File: src/rtl/aux_run_pkg.sv
// Shared encodings for the run/step/breakpoint controller.
// State and stop-cause values are visible on the status outputs and read by the display mux.
package aux_run_pkg;

  localparam int unsigned StW = 2;
  localparam int unsigned CsW = 2;

  typedef enum logic [StW-1:0] {
    ST_HALT = 2'd0,
    ST_RUN  = 2'd1,
    ST_STEP = 2'd2
  } run_state_e;

  typedef enum logic [CsW-1:0] {
    CS_NONE    = 2'd0,
    CS_SYSCALL = 2'd1,
    CS_BREAK   = 2'd2,
    CS_BUDGET  = 2'd3
  } stop_cause_e;

  // Packed status word as seen by the display mux
  typedef struct packed {
    logic [StW-1:0] state;
    logic [CsW-1:0] cause;
  } run_status_t;

endpackage

File: src/rtl/aux_run_ctrl_if.sv
// Core-side bundle of the run controller: enable out, halt/PC in, status out.
// The controller takes the master modport; the core and the display take the slave modport.
interface aux_run_ctrl_if #(
  parameter int unsigned PcBit = 32
);

  logic                        en;
  logic                        core_halt;
  logic [PcBit-1:0]            core_pc;
  logic [aux_run_pkg::StW-1:0] state;
  logic [aux_run_pkg::CsW-1:0] cause;

  modport master (
    output en,
    output state,
    output cause,
    input  core_halt,
    input  core_pc
  );

  modport slave (
    input  en,
    input  state,
    input  cause,
    output core_halt,
    output core_pc
  );

endinterface

File: src/rtl/aux_debounce.sv
// Button conditioner: 2-FF synchronizer, level filter, single-cycle press pulse.
// The pulse lands DebounceCnt+2 edges after the first edge that samples the pressed level.
module aux_debounce #(
  parameter int unsigned DebounceCnt = 4
) (
  input  logic clk,
  input  logic rst_n,
  input  logic btn_raw,
  output logic pulse
);

  localparam int unsigned CntW = (DebounceCnt < 2) ? 1 : $clog2(DebounceCnt);

  logic            sync1_q;
  logic            sync2_q;
  logic            level_q, level_d;
  logic            prev_q;
  logic            pulse_q, pulse_d;
  logic [CntW-1:0] cnt_q, cnt_d;

  // Accept a new level only after it has differed for DebounceCnt cycles in a row
  always_comb begin
    level_d = level_q;
    cnt_d   = '0;
    pulse_d = level_q & ~prev_q;
    if (sync2_q != level_q) begin
      if (cnt_q == CntW'(DebounceCnt - 1)) begin
        level_d = sync2_q;
      end else begin
        cnt_d = cnt_q + CntW'(1);
      end
    end
  end

  always_ff @(posedge clk or negedge rst_n) begin
    if (!rst_n) begin
      sync1_q <= 1'b0;
      sync2_q <= 1'b0;
      level_q <= 1'b0;
      prev_q  <= 1'b0;
      pulse_q <= 1'b0;
      cnt_q   <= '0;
    end else begin
      sync1_q <= btn_raw;
      sync2_q <= sync1_q;
      level_q <= level_d;
      prev_q  <= level_q;
      pulse_q <= pulse_d;
      cnt_q   <= cnt_d;
    end
  end

  assign pulse = pulse_q;

endmodule

File: src/rtl/aux_run_ctrl.sv
// Run/step/breakpoint controller gating the core enable in the core clock domain.
// Handles debounced resume/step buttons, a one-shot-rearming PC breakpoint and an instruction budget.
module aux_run_ctrl
  import aux_run_pkg::*;
#(
  parameter int unsigned DebounceCnt = 4,
  parameter int unsigned PcBit       = 32,
  parameter int unsigned BudgetBit   = 16
) (
  input  logic                 clk,
  input  logic                 rst_n,
  input  logic                 btn_resume,
  input  logic                 btn_step,
  input  logic                 run_mode,
  input  logic                 bp_en,
  input  logic [PcBit-1:0]     bp_addr,
  input  logic [BudgetBit-1:0] budget,
  aux_run_ctrl_if.master       core
);

  run_state_e           state_q, state_d;
  stop_cause_e          cause_q, cause_d;
  logic [BudgetBit-1:0] cnt_q, cnt_d;
  logic                 bp_armed_q, bp_armed_d;
  logic                 resume_pulse;
  logic                 step_pulse;
  logic                 bp_hit_c;
  logic                 en_c;
  run_status_t          status;

  aux_debounce #(.DebounceCnt(DebounceCnt)) u_resume (
    .clk     (clk),
    .rst_n   (rst_n),
    .btn_raw (btn_resume),
    .pulse   (resume_pulse)
  );

  aux_debounce #(.DebounceCnt(DebounceCnt)) u_step (
    .clk     (clk),
    .rst_n   (rst_n),
    .btn_raw (btn_step),
    .pulse   (step_pulse)
  );

  // Disarmed on resume so the instruction sitting at bp_addr can execute once
  assign bp_hit_c = bp_en & bp_armed_q & (core.core_pc == bp_addr);

  always_comb begin
    state_d    = state_q;
    cause_d    = cause_q;
    cnt_d      = cnt_q;
    bp_armed_d = bp_armed_q;
    en_c       = 1'b0;
    case (state_q)
      ST_HALT: begin
        if (resume_pulse & run_mode) begin
          state_d    = ST_RUN;
          cnt_d      = budget;
          bp_armed_d = 1'b0;
          cause_d    = CS_NONE;
        end else if (step_pulse | resume_pulse) begin
          state_d    = ST_STEP;
          bp_armed_d = 1'b0;
          cause_d    = CS_NONE;
        end
      end
      ST_STEP: begin
        en_c       = 1'b1;
        state_d    = ST_HALT;
        bp_armed_d = 1'b1;
        cause_d    = core.core_halt ? CS_SYSCALL : CS_NONE;
      end
      ST_RUN: begin
        if (bp_hit_c) begin
          state_d = ST_HALT;
          cause_d = CS_BREAK;
        end else begin
          en_c       = 1'b1;
          bp_armed_d = 1'b1;
          // A zero count means unlimited, so it is never decremented
          if (cnt_q != '0) begin
            cnt_d = cnt_q - BudgetBit'(1);
          end
          if (core.core_halt) begin
            state_d = ST_HALT;
            cause_d = CS_SYSCALL;
          end else if (cnt_q == BudgetBit'(1)) begin
            state_d = ST_HALT;
            cause_d = CS_BUDGET;
          end else if (!run_mode) begin
            state_d = ST_HALT;
            cause_d = CS_NONE;
          end
        end
      end
      default: begin
        state_d = ST_HALT;
      end
    endcase
  end

  always_ff @(posedge clk or negedge rst_n) begin
    if (!rst_n) begin
      state_q    <= ST_HALT;
      cause_q    <= CS_NONE;
      cnt_q      <= '0;
      bp_armed_q <= 1'b1;
    end else begin
      state_q    <= state_d;
      cause_q    <= cause_d;
      cnt_q      <= cnt_d;
      bp_armed_q <= bp_armed_d;
    end
  end

  assign status.state = state_q;
  assign status.cause = cause_q;

  assign core.en    = en_c;
  assign core.state = status.state;
  assign core.cause = status.cause;

endmodule

File: src/flat_wrapper.sv
// flat-port wrapper written by rule: the top's interface ports become plain ports
module aux_run_ctrl_flat import aux_run_pkg::*;
#(
  parameter int unsigned DebounceCnt = 4,
  parameter int unsigned PcBit       = 32,
  parameter int unsigned BudgetBit   = 16
)
  (clk, rst_n, btn_resume, btn_step, run_mode, bp_en, bp_addr, budget, core_en, core_state, core_cause, core_core_halt, core_core_pc);
  aux_run_ctrl_if #(.PcBit(PcBit)) core_i ();
  input  logic clk;
  input  logic rst_n;
  input  logic btn_resume;
  input  logic btn_step;
  input  logic run_mode;
  input  logic bp_en;
  input  logic [PcBit-1:0] bp_addr;
  input  logic [BudgetBit-1:0] budget;
  output wire logic [$bits(core_i.en)-1:0] core_en;
  output wire logic [$bits(core_i.state)-1:0] core_state;
  output wire logic [$bits(core_i.cause)-1:0] core_cause;
  input wire logic [$bits(core_i.core_halt)-1:0] core_core_halt;
  input wire logic [$bits(core_i.core_pc)-1:0] core_core_pc;
  assign core_en = core_i.en;
  assign core_state = core_i.state;
  assign core_cause = core_i.cause;
  assign core_i.core_halt = core_core_halt;
  assign core_i.core_pc = core_core_pc;
  aux_run_ctrl #(.DebounceCnt(DebounceCnt), .PcBit(PcBit), .BudgetBit(BudgetBit)) u_core (.clk(clk), .rst_n(rst_n), .btn_resume(btn_resume), .btn_step(btn_step), .run_mode(run_mode), .bp_en(bp_en), .bp_addr(bp_addr), .budget(budget), .core(core_i));
endmodule
File: config.mk
export PLATFORM = asap7
export DESIGN_NAME = aux_run_ctrl_flat
export DESIGN_NICKNAME = d
export VERILOG_FILES = /design/src/rtl/aux_run_pkg.sv /design/src/rtl/aux_run_ctrl_if.sv /design/src/rtl/aux_debounce.sv /design/src/rtl/aux_run_ctrl.sv /design/src/flat_wrapper.sv
export SDC_FILE = /design/constraint.sdc
export NUM_CORES = 1
export LEC_CHECK = 0
export BUFFER_PORTS_ARGS = -buffer_cell BUFx3_ASAP7_75t_R
export CAP_MARGIN = 10
export CORE_AREA = 3 3 10.3 14
export CORNER = BC
export DETAILED_ROUTE_END_ITERATION = 10
export DIE_AREA = 0 0 13.3 17
export PLACE_DENSITY = 0.81
export SLEW_MARGIN = 20
export SYNTH_ARGS = -nofsm -noshare
export SYNTH_HDL_FRONTEND = slang
export SYNTH_SLANG_ARGS = --single-unit
File: constraint.sdc
# times in ps, capacitances in fF
create_clock -name clk -period 233 [get_ports clk]
set_input_delay 34.95 -clock clk [delete_from_list [all_inputs] [get_ports clk]]
set_output_delay 34.95 -clock clk [all_outputs]
set_load 10 [all_outputs]
==> results of run 1 <==
-- metal layers --
metal	wire (um)	global-route usage [%]	up-vias
M1	-	-	1114
M2	410	11.7	1538
M3	381	8.59	184
M4	142	3.31	16
M5	30	1.49	0
M6	0	0	0
M7	0	0	-
-- worst max path at each step --
| stage | from | to | depth (start not counted) |
|---|---|---|---|
| after floorplan | u_core.cnt_q[8]$_DFFE_PN0P_ | u_core.cnt_q[5]$_DFFE_PN0P_ | 9 |
| after global placement | core_core_pc[0] | core_en | 8 |
| after detailed placement | core_core_pc[0] | u_core.cnt_q[10]$_DFFE_PN0P_ | 9 |
| after CTS | u_core.bp_armed_q$_DFFE_PN1P_ | core_en | 5 |
| after global routing | u_core.bp_armed_q$_DFFE_PN1P_ | core_en | 5 |
| final | core_core_pc[0] | core_en | 8 |
-- worst register-to-register path, stage by stage (launching register included) --
cell         delay [ps]
DFFASRHQNx1          51
AND4x1               28
AND5x1               32
AOI21x1              14
AO21x1               19
AO21x2               28
BUFx6f               22
AOI21x1               9
AO21x2               12
-- layout by cell type (no fill, tap or decap), drive strengths merged --
cell / n
XOR2: 26
TIEHI: 35
AND4: 5
OAI21: 8
INV: 38
AND5: 3
OA211: 1
OA22: 1
OR3: 6
OR5: 3
OR2: 1
AOI22: 8
NAND3: 1
BUF: 131
OA21: 4
NOR2: 6
DFFASRHQN: 35
AND2: 11
OR4: 5
AND3: 9
AO21: 26
AO22: 7
OAI22: 10
NAND2: 5
AO222: 1
AOI211: 1
AOI21: 11
-- cells in the mapped netlist, drive strengths merged (4+ instances only) --
cell type | number | area share [%]
AOI21 | 11 | 3.7
AND4 | 5 | 1.5
AO21 | 26 | 6.8
NAND2 | 5 | 1.3
NOR2 | 6 | 1.5
DFFASRHQN | 35 | 39
AND3 | 9 | 2.3
OA21 | 4 | 1.2
AOI22 | 8 | 3.4
BUF | 7 | 2.5
OAI22 | 10 | 4.2
AO22 | 7 | 2.7
XOR2 | 26 | 12
OAI21 | 8 | 2.7
AND2 | 11 | 3.0
OR4 | 5 | 1.5
OR3 | 6 | 1.6
INV | 36 | 4.6
-- layout make-up --
class                   instances  area [um2]  share of cell area (%)
flip-flops and latches         35        13.3                    27.0
multi-input cells             159        18.7                    37.9
clock inverters                 2       0.175                   0.356
repair buffers                125        11.1                    22.5
inverters                      36        1.59                    3.23
tie cells                      35        1.53                    3.11
well taps                      78        2.27                    4.62
clock buffers                   6       0.598                    1.22
-- sequential cells by signal (all words and copies together), names as in the netlist --
register and count:
u_core.u_resume.sync1_q 1, u_core.u_resume.sync2_q 1, u_core.bp_armed_q 1, u_core.u_resume.prev_q 1
u_core.u_step.sync2_q 1, u_core.u_step.pulse 1, u_core.u_resume.level_q 1, u_core.u_step.level_q 1
u_core.u_resume.pulse 1, u_core.u_step.prev_q 1, u_core.core.cause 2, u_core.u_step.cnt_q 2
u_core.u_resume.cnt_q 2, u_core.cnt_q 16, u_core.u_step.sync1_q 1, u_core.core.state 2
-- power by group through the flow --
| stage | registers (mW) | logic (mW) | clock network [mW] |
|---|---|---|---|
| 4_1_cts | 0.424 | 0.804 | 0.151 |
| 6_report | 0.422 | 0.831 | 0.149 |
| 3_5_place_dp | 0.431 | 0.787 | 0 |
| 5_1_grt | 0.429 | 0.867 | 0.157 |
| 2_1_floorplan | 0.449 | 0.584 | 0 |
| 3_3_place_gp | 0.429 | 0.778 | 0 |
-- kinds of logic (layout without fill, tap and decap cells) --
kind of cell | count (synthesis) | after routing | share of synthesized area, %
AO/OA/AOI/OAI | 78 | 78 | 26.6
XOR/XNOR | 26 | 26 | 12.2
buffers and inverters | 43 | 169 | 7.09
flip-flops | 35 | 35 | 38.7
other | 1 | 35 | 0.127
AND/OR/NAND/NOR | 55 | 55 | 15.4
-- per-stage QoR --
step / total power [mW] / cell area (um2) / hold slack [ps] / util [%]
finish: 1.40 / 49.2 / -0.289 / 64.5
detailed placement: 1.22 / 47.4 / 31.6 / 62.2
floorplan: 1.03 / 35.9 / 9.16 / -
global placement: 1.21 / 47.4 / 31.0 / 62.2
global route: 1.45 / 49.2 / -0.174 / 64.5
CTS: 1.38 / 48.6 / 0.765 / 63.8
-- what timing repair did --
| action | in CTS | in global routing |
|---|---|---|
| endpoints found under the hold margin | 2 | 1 |
| resized for setup | 4 | 2 |
| pin swaps | 1 | 7 |
| setup buffers | 2 | 4 |
| gates cloned | 0 | 1 |
| endpoints found under the setup margin | 9 | 8 |
| hold buffers | 2 | 1 |
==> flow_summary.toml, run 1 <==
[outcome]
status = "finished with violations"
violations = "hold timing, setup timing"

[power]
clkPwrFrac_pct = 10.6
swShare_pct = 39.6
switchingPower_uw = 555
pwr-share-comb_pct = 59.3
p_seq_share_pct = 30.1
p_per_area_mw_per_mm2 = 28500
leakage_nw = 27.0
cellInternalPower_uw = 848
irDropWorstVdd_mv = 6.31

[critical_path]
slowest_stage = "OR5x1"
cp.arrival_ps = 211
worstReg2RegStart = "u_core.cnt_q[5]$_DFFE_PN0P_"
cp_max_fo = 2
start_kind = "input pin"
r2r_setup_slack_ps = 5
cp.required_ps = 198
r2r_cells = 8
end_kind = "output port"
crit-reg2reg-capture = "u_core.cnt_q[10]$_DFFE_PN0P_"
cp_top_family = "simple AND/OR/NAND/NOR gates"
worst-path-buf-inv = 2
path_cells = "BUFx3 > XOR2x1 > OR4x1 > OR5x1 > OR5x1 > OA21x2 > AO21x2 > BUFx6f"
max_stage_delay_ps = 35
crit_type = "in -> out"
cpMostUsedCell = "OR5x1"

[grt]
grt_pass1_vias = 2720
grt_max_degree = 36
grt_overflow = 0
grt_pass1_wl_mm = 1.45
grt_util_all_layers_pct = 5.09

[timing]
rsz0062_at_grt = "yes"
hold_violations = 6
finalSetupViolCount = 1
slew_violations = 0
max_freq_mhz = 4060
relSlewSlack_pct = 73.8
fin_ws_ps = -13.1
finalSetupTns_ps = -13.1
fin_skew_ps = 3.47
tightest_slew_ps = 83.8
fin_crit_sh_pct = 106
holdWs_ps = -0.289
final.min_clock_period_ps = 246

[final_layout]
diodes = 0
layoutNonFillerInstCount = 476
fillers = 410
syn_to_final_growth_pct = 43.3
nets = 484
drive_gt1_share_pct = 46.7

[placement]
place_congestion = 0.574
dpl.hpwl_um = 817
portBuffers = 91
dp_cells = 458
dp_slack_ps = -24.6

[detailed_routing]
drc = 0
drt-initial-drc-count = 66
wire_per_inst_um = 2.03
drt-total-wl_um = 965
drtAntennaViolNets = 0
drtPass1Iterations = 4
vias = 2852
via_per_inst = 5.99

[synth]
ys.flop_type = "DFFASRHQNx1"
yosysWarnings = 1
async_flop_share_pct = 100
ys_types = 35
ys_ff_latch = 35
avgSynthCellArea_um2 = 0.144
seq_area_frac_synth_pct = 38.7
syn_area_um2 = 34.3
syn-instance-count = 238

[die]
dieArea_um2 = 226
coreArea_um2 = 76.2
die-height_um = 17
rows = 39
io_pins = 92
die_x_um = 13.3
start_util_pct = 45.0

[clock_tree]
clk_latency_ps = 40
clk_pin_slew_ps = 26
cts-root-buf = "BUFx2"
cts_tree = "built"
htree_levels = 2
cts_sinks = 35
numCtsBuffers = 5
ctsLongestPathBuffers = 2

[hold_path]
worstHoldPathType = "in -> async"

[run]
cap_violations = 0
Note: power is estimated with default switching activity, not from simulation.
==> inputs of run 2 (changes only) <==
PLACE_DENSITY = 0.79   (was 0.81)
clock period = 275 ps   (was 233 ps; I/O delays follow)
==> flow_summary.toml, run 2 (synthesized netlist as in run 1, its figures left out) <==
[final_layout]
largest_register_ffs = 16
nets = 459
regMostFlops = "u_core.cnt_q"
final_common_cell = "BUFx3"
final_cell_mix = "BUFx3 (97), INVx1 (35), DFFASRHQNx1 (35), TIEHIx1 (35), XOR2x2 (25)"
drive_gt1_share_pct = 42.4
syn_to_final_growth_pct = 36.3
diodes = 0

[power]
p_per_area_mw_per_mm2 = 23000
finalPower_mw = 1.08
swShare_pct = 40.7
leakage_nw = 24.6
pwr-share-comb_pct = 53.4
switchingPower_uw = 438
cellInternalPower_uw = 638
p_seq_share_pct = 35.4
clkPwrFrac_pct = 11.3
irDropWorstVdd_mv = 5.10

[critical_path]
cp.arrival_ps = 228
worstReg2RegStart = "u_core.cnt_q[6]$_DFFE_PN0P_"
crit-reg2reg-capture = "u_core.cnt_q[12]$_DFFE_PN0P_"
cp_max_fo = 4
start_kind = "input pin"
r2r_cells = 8
cp.required_ps = 234
crit_type = "in -> out"
r2r_setup_slack_ps = 18
end_kind = "output port"

[die]
dieArea_um2 = 226
rows = 39
die-height_um = 17
coreArea_um2 = 76.2
die_x_um = 13.3
start_util_pct = 45.0
io_pins = 92

[detailed_routing]
via_per_inst = 6.11
drtAntennaViolNets = 0
drt-initial-drc-count = 51
wire_per_inst_um = 2.02
vias = 2754
drtPass1Iterations = 4
drt-total-wl_um = 912
drc = 0

[grt]
grt_util_all_layers_pct = 4.79
grt_max_degree = 36
grt_pass1_wl_mm = 1.35
grt_pass1_vias = 2632
grt_overflow = 0

[outcome]
status = "finished clean"

[clock_tree]
ctsLongestPathBuffers = 2
cts_setup_buffers = 0
clk_latency_ps = 38
numCtsBuffers = 5
cts_resized = 0
hold_buffers = 2
cts_tree = "built"
cts_sinks = 35
cts-root-buf = "BUFx2"
clk_pin_slew_ps = 24
htree_levels = 2

[placement]
dpl.hpwl_um = 793
portBuffers = 91
place_congestion = 0.541

[timing]
final.min_clock_period_ps = 269
rsz0062_at_grt = "no"
fin_crit_sh_pct = 98.0
tightest_slew_ps = 83.4
slew_violations = 0
hold_violations = 0
finalSetupViolCount = 0
relSlewSlack_pct = 73.9
max_freq_mhz = 3710
finalSetupTns_ps = 0
fin_skew_ps = 2.98

[hold_path]
worstHoldPathType = "in -> async"

[run]
cap_violations = 0
run 2: cell count changes in the layout (fill, tap and decap cells not counted), sizes merged:
cell,change
BUF,-24
INV,-1
run 2: through the flow:
step                utilization [%]  hold WS (ps)  instances  setup slack, ps  cell area, um2
floorplan                         -          15.5        272             19.8            35.8
global placement               60.2          31.2        441             6.93            45.9
detailed placement             60.2          31.7        441             5.53            45.9
CTS                            61.4          8.10        451             5.47            46.8
global route                   61.4          6.10        451             1.65            46.8
finish                         61.4          6.75        451             5.64            46.8
run 2: power by group through the flow:
| stage | Clock (mW) | Combinational [mW] | Sequential [mW] |
|---|---|---|---|
| floorplan | 0 | 0.492 | 0.380 |
| global placement | 0 | 0.569 | 0.384 |
| detailed placement | 0 | 0.575 | 0.386 |
| CTS | 0.123 | 0.577 | 0.380 |
| global route | 0.128 | 0.599 | 0.386 |
| finish | 0.121 | 0.574 | 0.380 |
run 2: area by class of cell:
class / count / area [um2]
clock buffer: 7 / 0.671
clock inverter: 1 / 0.0875
fill: 415 / 29.4
inverter: 36 / 1.59
multi-input combinational: 159 / 18.6
sequential: 35 / 13.3
tap: 78 / 2.27
tie: 35 / 1.53
timing repair buffer: 100 / 8.78
run 2: worst max-delay path: stages:
cell and delay [ps]:
BUFx3 11, XOR2x1 17, OR4x1 27, OR5x1 26, OR5x1 39, OA21x2 24
AO21x1 19, BUFx3 21
run 2: worst max path at each step:
stage / from / to / slack (ps) / cells after the start
after floorplan: bp_addr[14] / core_en / 20 / 6
after global placement: core_core_pc[0] / core_en / 7 / 8
after detailed placement: core_core_pc[0] / core_en / 6 / 8
after CTS: core_core_pc[0] / core_en / 5 / 8
after global routing: core_core_pc[0] / core_en / 2 / 8
final: core_core_pc[0] / core_en / 6 / 8
run 2: metal layers:
metal  routed length (um)  global-route usage (%)  vias up
M1                      -                       -     1064
M2                    324                    9.67     1433
M3                    356                    8.05      182
M4                    118                    2.42       71
M5                    112                    3.73        2
M6                      0                       0        2
M7                      0                       0        -
